$ cat src/rtl/pipe_pkg.sv
// rtl/pipe_pkg.sv - shared types and constants for the pipeline hazard control slice
package pipe_pkg;

  localparam int REG_ADDR_W = 5;
  localparam int XLEN       = 64;

  typedef enum logic [1:0] {
    RUN      = 2'd0,
    MEM_WAIT = 2'd1,
    ERR      = 2'd2
  } pctl_state_t;

endpackage

$ cat src/rtl/pipe_hazard_ctrl_hazard_detect.sv
// rtl/pipe_hazard_ctrl_hazard_detect.sv - load-use hazard compare between ID sources and EX load destination
module hazard_detect
  import pipe_pkg::*;
(
  input  logic [REG_ADDR_W-1:0] i_rs1,
  input  logic [REG_ADDR_W-1:0] i_rs2,
  input  logic                  i_rs1_used,
  input  logic                  i_rs2_used,
  input  logic [REG_ADDR_W-1:0] i_ex_rd,
  input  logic                  i_ex_mem_read,
  output logic                  o_load_use
);

  logic w_rs1_hit;
  logic w_rs2_hit;

  // x0 never carries a real dependency, so a load to x0 cannot stall
  always_comb begin
    w_rs1_hit  = i_rs1_used && (i_rs1 == i_ex_rd);
    w_rs2_hit  = i_rs2_used && (i_rs2 == i_ex_rd);
    o_load_use = i_ex_mem_read && (i_ex_rd != '0) && (w_rs1_hit || w_rs2_hit);
  end

endmodule

$ cat src/rtl/pipe_hazard_ctrl.sv
// rtl/pipe_hazard_ctrl.sv - stall/flush sequencer with dmem wait FSM, timeout and perf counters
module pipe_hazard_ctrl
  import pipe_pkg::*;
#(
  parameter int TIMEOUT = 256,
  parameter int CNT_W   = 32
) (
  input  logic                  clk,
  input  logic                  rst,
  input  logic [REG_ADDR_W-1:0] if_id_rs1,
  input  logic [REG_ADDR_W-1:0] if_id_rs2,
  input  logic                  if_id_rs1_used,
  input  logic                  if_id_rs2_used,
  input  logic [REG_ADDR_W-1:0] id_ex_rd,
  input  logic                  id_ex_mem_read,
  input  logic                  ex_branch_taken,
  input  logic                  ex_mem_mem_req,
  input  logic                  dmem_ack,
  output logic                  dmem_req,
  output logic                  pc_en,
  output logic                  if_id_en,
  output logic                  if_id_flush,
  output logic                  id_ex_en,
  output logic                  id_ex_flush,
  output logic                  ex_mem_en,
  output logic                  mem_wb_bubble,
  output logic                  mem_err,
  output logic [CNT_W-1:0]      stall_cnt,
  output logic [CNT_W-1:0]      flush_cnt
);

  localparam int TW = $clog2(TIMEOUT);

  pctl_state_t    r_state;
  pctl_state_t    w_next_state;
  logic [TW-1:0]  r_wait_cnt;
  logic           r_mem_err;
  logic [CNT_W-1:0] r_stall_cnt;
  logic [CNT_W-1:0] r_flush_cnt;
  logic           w_load_use;
  logic           w_mem_stall;
  logic           w_flush_inc;

  hazard_detect u_hazard_detect (
    .i_rs1         (if_id_rs1),
    .i_rs2         (if_id_rs2),
    .i_rs1_used    (if_id_rs1_used),
    .i_rs2_used    (if_id_rs2_used),
    .i_ex_rd       (id_ex_rd),
    .i_ex_mem_read (id_ex_mem_read),
    .o_load_use    (w_load_use)
  );

  // State register; ERR is only left through reset
  always_ff @(posedge clk or posedge rst) begin
    if (rst) r_state <= RUN;
    else     r_state <= w_next_state;
  end

  // Next state plus same-cycle pipeline controls, priority ERR > mem stall > branch > load-use
  always_comb begin
    w_next_state  = r_state;
    w_mem_stall   = ex_mem_mem_req && !dmem_ack;
    w_flush_inc   = 1'b0;
    dmem_req      = ex_mem_mem_req;
    pc_en         = 1'b1;
    if_id_en      = 1'b1;
    if_id_flush   = 1'b0;
    id_ex_en      = 1'b1;
    id_ex_flush   = 1'b0;
    ex_mem_en     = 1'b1;
    mem_wb_bubble = 1'b0;

    case (r_state)
      RUN: begin
        if (w_mem_stall) w_next_state = MEM_WAIT;
      end
      MEM_WAIT: begin
        // a request withdrawn without ack is tolerated and simply ends the wait
        if (dmem_ack || !ex_mem_mem_req)           w_next_state = RUN;
        else if (r_wait_cnt == TW'(TIMEOUT - 1))   w_next_state = ERR;
      end
      default: w_next_state = ERR;
    endcase

    if (rst) begin
      dmem_req      = 1'b0;
      pc_en         = 1'b0;
      if_id_en      = 1'b0;
      if_id_flush   = 1'b1;
      id_ex_en      = 1'b0;
      id_ex_flush   = 1'b1;
      ex_mem_en     = 1'b0;
      mem_wb_bubble = 1'b1;
    end else if (r_state == ERR) begin
      dmem_req      = 1'b0;
      pc_en         = 1'b0;
      if_id_en      = 1'b0;
      id_ex_en      = 1'b0;
      ex_mem_en     = 1'b0;
      mem_wb_bubble = 1'b1;
    end else if (w_mem_stall) begin
      pc_en         = 1'b0;
      if_id_en      = 1'b0;
      id_ex_en      = 1'b0;
      ex_mem_en     = 1'b0;
      mem_wb_bubble = 1'b1;
    end else if (ex_branch_taken) begin
      if_id_flush   = 1'b1;
      id_ex_flush   = 1'b1;
      w_flush_inc   = 1'b1;
    end else if (w_load_use) begin
      pc_en         = 1'b0;
      if_id_en      = 1'b0;
      id_ex_flush   = 1'b1;
    end
  end

  // Wait counter reads 1 on the first MEM_WAIT cycle because every RUN cycle preloads it
  always_ff @(posedge clk or posedge rst) begin
    if (rst)                     r_wait_cnt <= '0;
    else if (r_state == RUN)     r_wait_cnt <= TW'(1);
    else if (r_state == MEM_WAIT) r_wait_cnt <= r_wait_cnt + TW'(1);
  end

  // Sticky timeout flag, raised as the FSM enters ERR
  always_ff @(posedge clk or posedge rst) begin
    if (rst)                                           r_mem_err <= 1'b0;
    else if (r_state == MEM_WAIT && w_next_state == ERR) r_mem_err <= 1'b1;
  end

  // Saturating counters: frozen-PC cycles and taken-branch flushes
  always_ff @(posedge clk or posedge rst) begin
    if (rst) begin
      r_stall_cnt <= '0;
      r_flush_cnt <= '0;
    end else begin
      if (!pc_en && r_stall_cnt != '1) r_stall_cnt <= r_stall_cnt + CNT_W'(1);
      if (w_flush_inc && r_flush_cnt != '1) r_flush_cnt <= r_flush_cnt + CNT_W'(1);
    end
  end

  assign mem_err   = r_mem_err;
  assign stall_cnt = r_stall_cnt;
  assign flush_cnt = r_flush_cnt;

endmodule

$ cat config.mk
export PLATFORM = ihp-sg13g2
export DESIGN_NAME = pipe_hazard_ctrl
export DESIGN_NICKNAME = d
export VERILOG_FILES = /design/src/rtl/pipe_pkg.sv /design/src/rtl/pipe_hazard_ctrl_hazard_detect.sv /design/src/rtl/pipe_hazard_ctrl.sv
export SDC_FILE = /design/constraint.sdc
export NUM_CORES = 1
export LEC_CHECK = 0
export ABC_AREA = 1
export BUFFER_PORTS_ARGS = -buffer_cell sg13g2_buf_2
export CORE_MARGIN = 24
export CORE_UTILIZATION = 35
export DETAILED_ROUTE_END_ITERATION = 6
export GPL_TIMING_DRIVEN = 0
export PLACE_DENSITY = 0.6
export SLEW_MARGIN = 15
export SYNTH_ARGS = -nofsm -noshare
export SYNTH_HDL_FRONTEND = slang
export SYNTH_HIERARCHICAL = 1
export SYNTH_SLANG_ARGS = --single-unit
$ cat constraint.sdc
create_clock -name clk -period 2.2 [get_ports clk]
set_input_delay 0.11 -clock clk [delete_from_list [all_inputs] [get_ports clk]]
set_output_delay 0.11 -clock clk [all_outputs]
set_load 0.05 [all_outputs]
==> impl_metrics.json, run 1 <==
{
  "diodes": 0,
  "tns_ns": -11.52,
  "post-route-period-util_pct": 113,
  "die_y_um": 194,
  "vias": 4230,
  "synth_top_area_share_pct": 49.5,
  "h-tree-depth": 4,
  "hpwl_um": 12100,
  "ios": 96,
  "slowest_delay_ns": 0.19,
  "synthCells": 479,
  "root_buffer": "buf_8",
  "start_kind": "flip-flop",
  "power_density_nw_per_um2": 344,
  "synth.area.top_cells": "dfrbpq_1, nand2_1, xnor2_1",
  "synth_nets": 502,
  "numCtsBuffers": 17,
  "final_max_slew_viol_count": 0,
  "path_class": "flip-flop to flip-flop",
  "avgRoutedWirePerCell_um": 23.6,
  "hold_path.class": "input pin to flip-flop",
  "drtPass1Iterations": 4,
  "synth_seq_cells": 75,
  "fin_skew_ns": 0.0147,
  "p_leak_nw": 639,
  "violations": "max-fanout violations, negative setup slack",
  "place_congestion": 0.578,
  "drt-total-wl_um": 19000,
  "grt_overflow": 0,
  "cts_buffer_depth": 2,
  "dpl_cell_area_um2": 8530,
  "relSlewSlack_pct": 87.5,
  "io_buffers": 95,
  "end_kind": "flip-flop",
  "cp_slowest_cell": "dfrbpq_2",
  "grt_pass1_wl_um": 29500,
  "drive_above_1_share_pct": 32.0,
  "dieArea_um2": 37500,
  "fin_area_um2": 11600,
  "critical_path_arrival_ns": 2.65,
  "viasPerCell": 5.25,
  "finalSetupViolations": 62,
  "yosysWarnings": 4,
  "peakVddDrop_v": 0.0141,
  "start_util_pct": 36.5,
  "insertion_delay_ns": 0.30,
  "antenna_found_initial": 0,
  "synthDistinctLibCells": 28,
  "ant_nets": 0,
  "crit_buf_inv": 24,
  "path_clk_slew_ns": 0.03,
  "crit_top_cell": "buf_1",
  "tapCellCount": 0,
  "drtIter0Drc": 241,
  "cap_violations": 0,
  "grt_max_degree": 17,
  "fmax_mhz": 403,
  "finalWorstSetupSlack_ns": -0.281,
  "cp_top_family": "buffers and inverters",
  "cts_tree": "done",
  "layout.nets": 816,
  "worst-slew-pin-transition_ns": 0.313,
  "core_region_area_um2": 20300,
  "post-route-min-period_ns": 2.48,
  "drc": 0,
  "grt_pass1_vias": 4393,
  "cp_max_fo": 2,
  "finalHoldViolCount": 0,
  "syn_avg_cell_area_um2": 15.5,
  "die_x_um": 194,
  "area_growth_pct": 56.5,
  "netlist_area_um2": 7420,
  "cts.sinks": 75,
  "grt_usage_pct": 6.94,
  "cts_hold_buf": 0,
  "synth_top_cell_by_area": "dfrbpq_1",
  "rsz0062_at_grt": "true",
  "status": "finished with violations",
  "cp.required_ns": 2.37,
  "rows": 37,
  "drv_fanout": 1,
  "ys_seq_area_share_pct": 49.5
}
[kinds of logic (layout without fill, tap and decap cells)]
logic type / after synthesis / in the layout / synth area share [%]
flops: 75 / 75 / 49.5
compound gates: 63 / 63 / 7.92
simple gates: 215 / 215 / 24.6
buf+inv: 71 / 398 / 7.21
xor+xnor: 55 / 55 / 10.8
[cell usage after synthesis]
| master | n |
|---|---|
| nand2_2 | 11 |
| dfrbpq_1 | 75 |
| buf_1 | 7 |
| and2_1 | 2 |
| nor4_2 | 1 |
| inv_4 | 2 |
| o21ai_1 | 52 |
| nor3_2 | 4 |
| a221oi_1 | 1 |
| inv_1 | 51 |
| nor2_1 | 35 |
| xor2_1 | 11 |
| nor3_1 | 18 |
| nor2b_2 | 2 |
| nor2_2 | 4 |
| a21o_1 | 3 |
| inv_2 | 4 |
| xnor2_1 | 44 |
| nand2b_1 | 7 |
| a21oi_1 | 7 |
| buf_4 | 1 |
| nor4_1 | 1 |
| nand4_1 | 9 |
| nand2b_2 | 1 |
| nor2b_1 | 10 |
| nand3_1 | 21 |
| nand2_1 | 89 |
| buf_8 | 6 |
[path summary, 6_finish.rpt]
kind                                      startpoint                        end  slack (ns)  cells after the start
hold reg to reg            stall_cnt[30]$_DFFE_PP0P_  stall_cnt[30]$_DFFE_PP0P_        0.28                      1
hold / removal                              dmem_ack       r_state[0]$_DFF_PP0_        0.03                      3
max in group asynchronous                        rst  flush_cnt[25]$_DFFE_PP0P_        1.46                      5
setup reg to reg            flush_cnt[0]$_DFFE_PP0P_   flush_cnt[7]$_DFFE_PP0P_       -0.28                     30
setup / recovery            flush_cnt[0]$_DFFE_PP0P_   flush_cnt[7]$_DFFE_PP0P_       -0.28                     30
min in group asynchronous                        rst  flush_cnt[20]$_DFFE_PP0P_        0.33                      4
[worst reg2reg max path, delay by kind of cell, from the launching register on]
family	cells	stage delay, ns
flip-flops	1	0.19
XOR/XNOR	1	0.09
AO/OA/AOI/OAI	1	0.09
buffers and inverters	24	1.66
AND/OR/NAND/NOR	4	0.34
[final cells by class]
type | instances | area (um^2)
Buffer | 12 | 356
Clock buffer | 27 | 822
Clock inverter | 5 | 27.2
Fill cell | 1096 | 8730
Inverter | 57 | 330
Multi-Input combinational cell | 333 | 3460
Sequential cell | 75 | 3690
Timing Repair Buffer | 297 | 2930
[placed cells by master, fill, tap and decap left out, types with 6 or more instances in the layout]
master / count
buf_8: 14
xor2_1: 11
dfrbpq_2: 8
buf_2: 110
nand2_2: 56
buf_16: 32
nor3_2: 8
nor2_2: 13
xnor2_1: 44
nor3_1: 14
nor2_1: 26
dfrbpq_1: 67
nand2_1: 44
nand3_1: 21
inv_1: 55
a21oi_1: 6
nand2b_1: 7
nand4_1: 9
nor2b_1: 9
buf_1: 177
o21ai_1: 52
[through the flow]
| step | setup WS, ns | hold WS, ns | instances | util, % | power (mW) |
|---|---|---|---|---|---|
| floorplan | -0.334 | 0.240 | 479 | - | 2.18 |
| global placement | -0.661 | 0.278 | 574 | 41.0 | 2.29 |
| detailed placement | -1.26 | 0.286 | 599 | 41.9 | 2.29 |
| CTS | -0.230 | 0.0145 | 815 | 55.7 | 4.00 |
| global route | -0.517 | 0.0221 | 806 | 57.1 | 4.12 |
| finish | -0.281 | 0.0267 | 806 | 57.1 | 3.99 |
[routing by layer]
| layer | track usage, % | routed length, um | vias up |
|---|---|---|---|
| Metal5 | 0 | 0 | - |
| Metal4 | 0.432 | 602 | 0 |
| Metal3 | 10.8 | 8330 | 110 |
| Metal2 | 17.3 | 10100 | 1886 |
| Metal1 | - | - | 2234 |
[power by group]
part	switching (mW)	internal (mW)
logic	0.243	0.155
clock network	0.483	1.14
registers	0.0383	1.92
[sequential cells by signal, summed over array words and instances (netlist names)]
register and flops:
flush_cnt 32, stall_cnt 32, r_wait_cnt 8, r_state 2
mem_err 1
[what timing repair did]
item                                    in CTS  in global routing
setup buffers                              205                 28
resized for setup                           93                 49
pin swaps                                   35                 39
endpoints found under the setup margin      62                 64
(Power assumes the default switching activity.)
==> run 2, diff against run 1 <==
--- a/config.mk
+++ b/config.mk
@@ -7,11 +7,13 @@
 export LEC_CHECK = 0
 export ABC_AREA = 1
 export BUFFER_PORTS_ARGS = -buffer_cell sg13g2_buf_2
+export CELL_PAD_IN_SITES_DETAIL_PLACEMENT = 1
+export CELL_PAD_IN_SITES_GLOBAL_PLACEMENT = 2
 export CORE_MARGIN = 24
-export CORE_UTILIZATION = 35
+export CORE_UTILIZATION = 32
 export DETAILED_ROUTE_END_ITERATION = 6
 export GPL_TIMING_DRIVEN = 0
-export PLACE_DENSITY = 0.6
+export PLACE_DENSITY = 0.8
 export SLEW_MARGIN = 15
 export SYNTH_ARGS = -nofsm -noshare
 export SYNTH_HDL_FRONTEND = slang
==> impl_metrics.json, run 2 (synthesized netlist as in run 1, its figures left out) <==
{
  "status": "finished with violations",
  "violations": "max-fanout violations, negative setup slack",
  "ff_latch_area_um2": 3690,
  "fillers": 1559,
  "post-route-min-period_ns": 2.50,
  "slowest_delay_ns": 0.19,
  "fin_skew_ns": 0.00820,
  "cp.required_ns": 2.36,
  "fin_cells": 789,
  "ant_nets": 0,
  "root_buffer": "buf_8",
  "dieArea_um2": 40100,
  "power_density_nw_per_um2": 362,
  "tns_ns": -13.94,
  "peakVddDrop_v": 0.00390,
  "core_region_area_um2": 22400,
  "fin_util_pct": 51.0,
  "vias": 4284,
  "drive_above_1_share_pct": 32.6,
  "finalHoldViolCount": 0,
  "cap_violations": 0,
  "fin_hold_ws_ns": 0.0160,
  "worstSetupEndpoint": "flush_cnt[10]$_DFFE_PP0P_",
  "cts.sinks": 75,
  "final_max_slew_viol_count": 0,
  "ios": 96,
  "path_class": "flip-flop to flip-flop",
  "finalWorstSetupSlack_ns": -0.296,
  "grt_pass1_vias": 4737,
  "grt_usage_pct": 7.61,
  "insertion_delay_ns": 0.30,
  "finalSetupViolations": 63,
  "cp_slowest_cell": "dfrbpq_2",
  "cts_tree": "done",
  "start_kind": "flip-flop",
  "drt-total-wl_um": 22100,
  "fmax_mhz": 401,
  "viasPerCell": 5.43,
  "io_buffers": 95,
  "multi_input_area_um2": 3470,
  "diodes": 0,
  "antenna_found_initial": 0,
  "path_clk_slew_ns": 0.03,
  "area_growth_pct": 54.2,
  "place_congestion": 0.557,
  "p_leak_nw": 690,
  "rsz0062_at_grt": "true",
  "worst-slew-pin-transition_ns": 0.279,
  "tapCellCount": 0,
  "final_common_cell": "buf_1",
  "grt_pass1_wl_um": 34100,
  "placed_cells": 598,
  "layout_common_cells": "buf_1, buf_2, dfrbpq_1",
  "drv_fanout": 1,
  "numCtsBuffers": 17,
  "hpwl_um": 13300,
  "hold_path.class": "input pin to flip-flop",
  "grt_max_degree": 17,
  "rows": 39,
  "crit_chain": "nand3_1, nor3_2, nand4_1, nor3_2, nand4_1, nor3_2, nand4_1, buf_2, nor3_2, nand4_1, buf_2, nor4_2, nand2_2, nand2_2, buf_16, buf_16, buf_16, nand2_2, o21ai_1",
  "die_y_um": 200,
  "reg2reg_from": "flush_cnt[2]$_DFFE_PP0P_",
  "layout.nets": 799,
  "startpoint": "flush_cnt[2]$_DFFE_PP0P_",
  "end_kind": "flip-flop",
  "rrSetupSlack_ns": -0.30,
  "post-route-period-util_pct": 113,
  "relSlewSlack_pct": 88.9,
  "rr_worst_depth": 19,
  "drtIter0Drc": 233,
  "grt_overflow": 0,
  "cts_buffer_depth": 2,
  "cp_max_fo": 8,
  "critical_path_arrival_ns": 2.66,
  "r2r_end": "flush_cnt[10]$_DFFE_PP0P_",
  "die_x_um": 200,
  "drc": 0,
  "drtPass1Iterations": 4,
  "start_util_pct": 33.1,
  "finalPower_mw": 4.14,
  "h-tree-depth": 4,
  "avgRoutedWirePerCell_um": 28.0
}
==> run 2: how the worst min path moves through the flow <==
stage	start	endpoint	slack [ns]	cells after the start
2_1_floorplan	dmem_ack	r_state[0]$_DFF_PP0_	0.24	2
3_3_place_gp	mem_err$_DFFE_PP0P_	mem_err$_DFFE_PP0P_	0.28	1
3_5_place_dp	stall_cnt[4]$_DFFE_PP0P_	stall_cnt[4]$_DFFE_PP0P_	0.29	1
4_1_cts	dmem_ack	r_state[0]$_DFF_PP0_	0.004	3
5_1_grt	dmem_ack	r_state[0]$_DFF_PP0_	0.008	3
6_report	dmem_ack	r_state[0]$_DFF_PP0_	0.02	3
==> run 2: final cells by class <==
class,count,area share [%]
Sequential cell,75,32.2
Multi-Input combinational cell,333,30.3
Timing Repair Buffer,280,24.2
Clock buffer,27,7.18
Buffer,12,2.92
Inverter,57,2.90
Clock inverter,5,0.238
==> run 2: report_power, final <==
group / internal (mW) / switching, mW / total (mW)
clock network: 1.15 / 0.491 / 1.64
logic: 0.219 / 0.311 / 0.530
registers: 1.92 / 0.0499 / 1.97
==> run 2: worst max-delay path, delay by kind of cell, from the launching register on <==
family          cells  cell delay, ns
simple gates       13            1.62
flops               1            0.19
compound gates      1            0.06
buf+inv             5            0.50
==> run 2: what timing repair did <==
action | 4_1_cts | 5_1_grt
pin swaps | 38 | 36
gates resized for setup | 98 | 43
hold buffers | 0 | 0
hold endpoints to repair | 0 | 0
cloned | 0 | 0
endpoints found under the setup margin | 63 | 64
setup buffers | 199 | 34
==> run 2: routing by layer <==
metal	global-route usage (%)	vias to the layer above	share of wire, %	routed length [um]
Metal5	0	-	0	0
Metal4	1.17	0	2.5	555
Metal3	11.2	68	42	9280
Metal2	19.0	2014	55	12300
Metal1	-	2202	-	-
==> run 2: per-stage QoR <==
step	setup slack, ns	cell area, um^2
floorplan	-0.334	7480
global placement	-0.676	8340
detailed placement	-1.24	8520
CTS	-0.246	11200
global route	-0.541	11400
finish	-0.296	11400
==> run 3, diff against run 2 <==
--- a/config.mk
+++ b/config.mk
@@ -13,7 +13,7 @@
 export CORE_UTILIZATION = 32
 export DETAILED_ROUTE_END_ITERATION = 6
 export GPL_TIMING_DRIVEN = 0
-export PLACE_DENSITY = 0.8
+export PLACE_DENSITY_LB_ADDON = 0.1
 export SLEW_MARGIN = 15
 export SYNTH_ARGS = -nofsm -noshare
 export SYNTH_HDL_FRONTEND = slang
==> impl_metrics.json, run 3 (synthesized netlist as in run 1, its figures left out) <==
{
  "violations": "max-fanout violations, negative setup slack",
  "rrSetupSlack_ns": -0.16,
  "drc": 0,
  "hpwl_um": 13300,
  "io_buffers": 95,
  "fmax_mhz": 424,
  "drtPass1Iterations": 4,
  "min_path_cells": 4,
  "final_common_cell": "buf_2",
  "hp-start": "ex_mem_mem_req",
  "dpl_cell_area_um2": 8520,
  "start_kind": "flip-flop",
  "insertion_delay_ns": 0.31,
  "final_max_slew_viol_count": 0,
  "wl_metal2_um": 10300,
  "grt_usage_pct": 6.36,
  "r2r_end": "flush_cnt[10]$_DFFE_PP0P_",
  "path_clk_slew_ns": 0.03,
  "die_y_um": 200,
  "ant_nets": 0,
  "h-tree-depth": 4,
  "avgRoutedWirePerCell_um": 26.2,
  "placed_cells": 598,
  "ios": 96,
  "fin_cells": 716,
  "critical_path_arrival_ns": 2.53,
  "grt_overflow": 0,
  "fin_area_um2": 10900,
  "cp_max_fo": 8,
  "place_congestion": 0.543,
  "grt_pass1_wl_um": 28600,
  "cp_top_family": "simple AND/OR/NAND/NOR gates",
  "hold_path.class": "input pin to flip-flop",
  "path_class": "flip-flop to flip-flop",
  "grt_max_degree": 17,
  "rsz0062_at_grt": "true",
  "worst-slew-pin-transition_ns": 0.296,
  "drive_above_1_share_pct": 34.6,
  "cts_tree": "done",
  "crit_buf_inv": 5,
  "die_x_um": 200,
  "drv_fanout": 1,
  "layout_common_cells": "buf_2, buf_1, dfrbpq_1",
  "antenna_found_initial": 0,
  "rr_worst_depth": 19,
  "min_to": "r_state[0]$_DFF_PP0_",
  "diodes": 0,
  "status": "finished with violations",
  "p_leak_nw": 737,
  "post-route-min-period_ns": 2.36,
  "cts.sinks": 75,
  "power_density_nw_per_um2": 361,
  "finalHoldViolCount": 0,
  "layout.nets": 726,
  "numCtsBuffers": 17,
  "finalWorstSetupSlack_ns": -0.156,
  "viasPerCell": 5.35,
  "fin_skew_ns": 0.0205,
  "relSlewSlack_pct": 88.2,
  "crit_chain": "nand3_1, nor3_2, nand4_1, nor3_2, nand4_1, nor3_2, nand4_1, buf_2, nor3_2, nand4_1, buf_2, nor4_2, nand2_2, nand2_2, buf_16, buf_16, buf_16, nand2_2, o21ai_1",
  "area_growth_pct": 47.4,
  "peakVddDrop_v": 0.0102,
  "drtIter0Drc": 141,
  "finalSetupViolations": 57,
  "grt_pass1_vias": 4109,
  "drt-total-wl_um": 18700,
  "post-route-period-util_pct": 107,
  "reg2reg_from": "flush_cnt[0]$_DFFE_PP0P_",
  "dieArea_um2": 40100,
  "cap_violations": 0,
  "core_region_area_um2": 22400,
  "wl_metal3_um": 8340,
  "rows": 39,
  "root_buffer": "buf_8",
  "cp_slowest_cell": "dfrbpq_2",
  "tapCellCount": 0,
  "cp.required_ns": 2.37,
  "fillers": 1524,
  "slowest_delay_ns": 0.19,
  "end_kind": "flip-flop",
  "vias": 3832,
  "wl_metal4_um": 59,
  "finalPower_mw": 3.94,
  "cts_buffer_depth": 2,
  "start_util_pct": 33.1
}
-- run 3: area by class of cell --
class                   instances  area, um^2  area share (%)
flip-flops and latches         75        3690            33.7
multi-input cells             333        3450            31.6
repair buffers                206        2280            20.8
clock buffers                  27         822            7.52
plain buffers                  13         336            3.07
inverters                      57         332            3.04
clock inverters                 5        27.2           0.249
-- run 3: metal layers --
layer | part of all wire, % | global-route usage, %
Metal2 | 55 | 15.8
Metal3 | 44 | 10.2
Metal4 | 0.31 | 0
Metal5 | 0 | 0
-- run 3: power breakdown --
part / switching, mW / total (mW) / internal, mW
Sequential: 0.0422 / 1.97 / 1.92
Clock: 0.488 / 1.63 / 1.15
Combinational: 0.215 / 0.341 / 0.127
-- run 3: how the worst max path moves through the flow --
| stage | start | endpoint | slack [ns] | depth (start not counted) |
|---|---|---|---|---|
| 6_report | flush_cnt[0]$_DFFE_PP0P_ | flush_cnt[10]$_DFFE_PP0P_ | -0.16 | 19 |
| 5_1_grt | stall_cnt[1]$_DFFE_PP0P_ | stall_cnt[27]$_DFFE_PP0P_ | -0.43 | 25 |
| 4_1_cts | stall_cnt[0]$_DFFE_PP0P_ | stall_cnt[26]$_DFFE_PP0P_ | -0.30 | 22 |
| 3_5_place_dp | flush_cnt[1]$_DFFE_PP0P_ | flush_cnt[2]$_DFFE_PP0P_ | -1.28 | 18 |
| 3_3_place_gp | flush_cnt[1]$_DFFE_PP0P_ | flush_cnt[22]$_DFFE_PP0P_ | -0.70 | 16 |
| 2_1_floorplan | flush_cnt[1]$_DFFE_PP0P_ | flush_cnt[17]$_DFFE_PP0P_ | -0.33 | 16 |
-- run 3: through the flow --
step	hold WS [ns]	util [%]	TNS [ns]	setup slack [ns]
floorplan	0.240	-	-10.49	-0.334
global placement	0.276	37.2	-29.93	-0.702
detailed placement	0.286	38.0	-52.18	-1.28
global route	0.0663	48.8	-21.85	-0.425
CTS	0.00919	46.7	-14.52	-0.304
finish	0.0677	48.8	-6.08	-0.156
-- run 3: repair_timing --
action | 4_1_cts | 5_1_grt
gates cloned | 0 | 0
hold buffers | 0 | 1
endpoints found under the hold margin | 0 | 1
pin swaps | 34 | 38
setup buffers | 87 | 34
endpoints found under the setup margin | 63 | 63
gates resized for setup | 94 | 36
-- run 3: worst reg2reg max path, stage by stage (launching register included) --
cell      delay, ns
dfrbpq_2       0.19
nand3_1        0.15
nor3_2         0.12
nand4_1        0.18
nor3_2         0.11
nand4_1        0.17
nor3_2         0.12
nand4_1        0.14
buf_2          0.12
nor3_2         0.09
nand4_1        0.11
buf_2          0.12
nor4_2         0.13
nand2_2        0.08
nand2_2        0.07
buf_16         0.11
buf_16         0.07
buf_16         0.07
nand2_2        0.04
o21ai_1        0.04
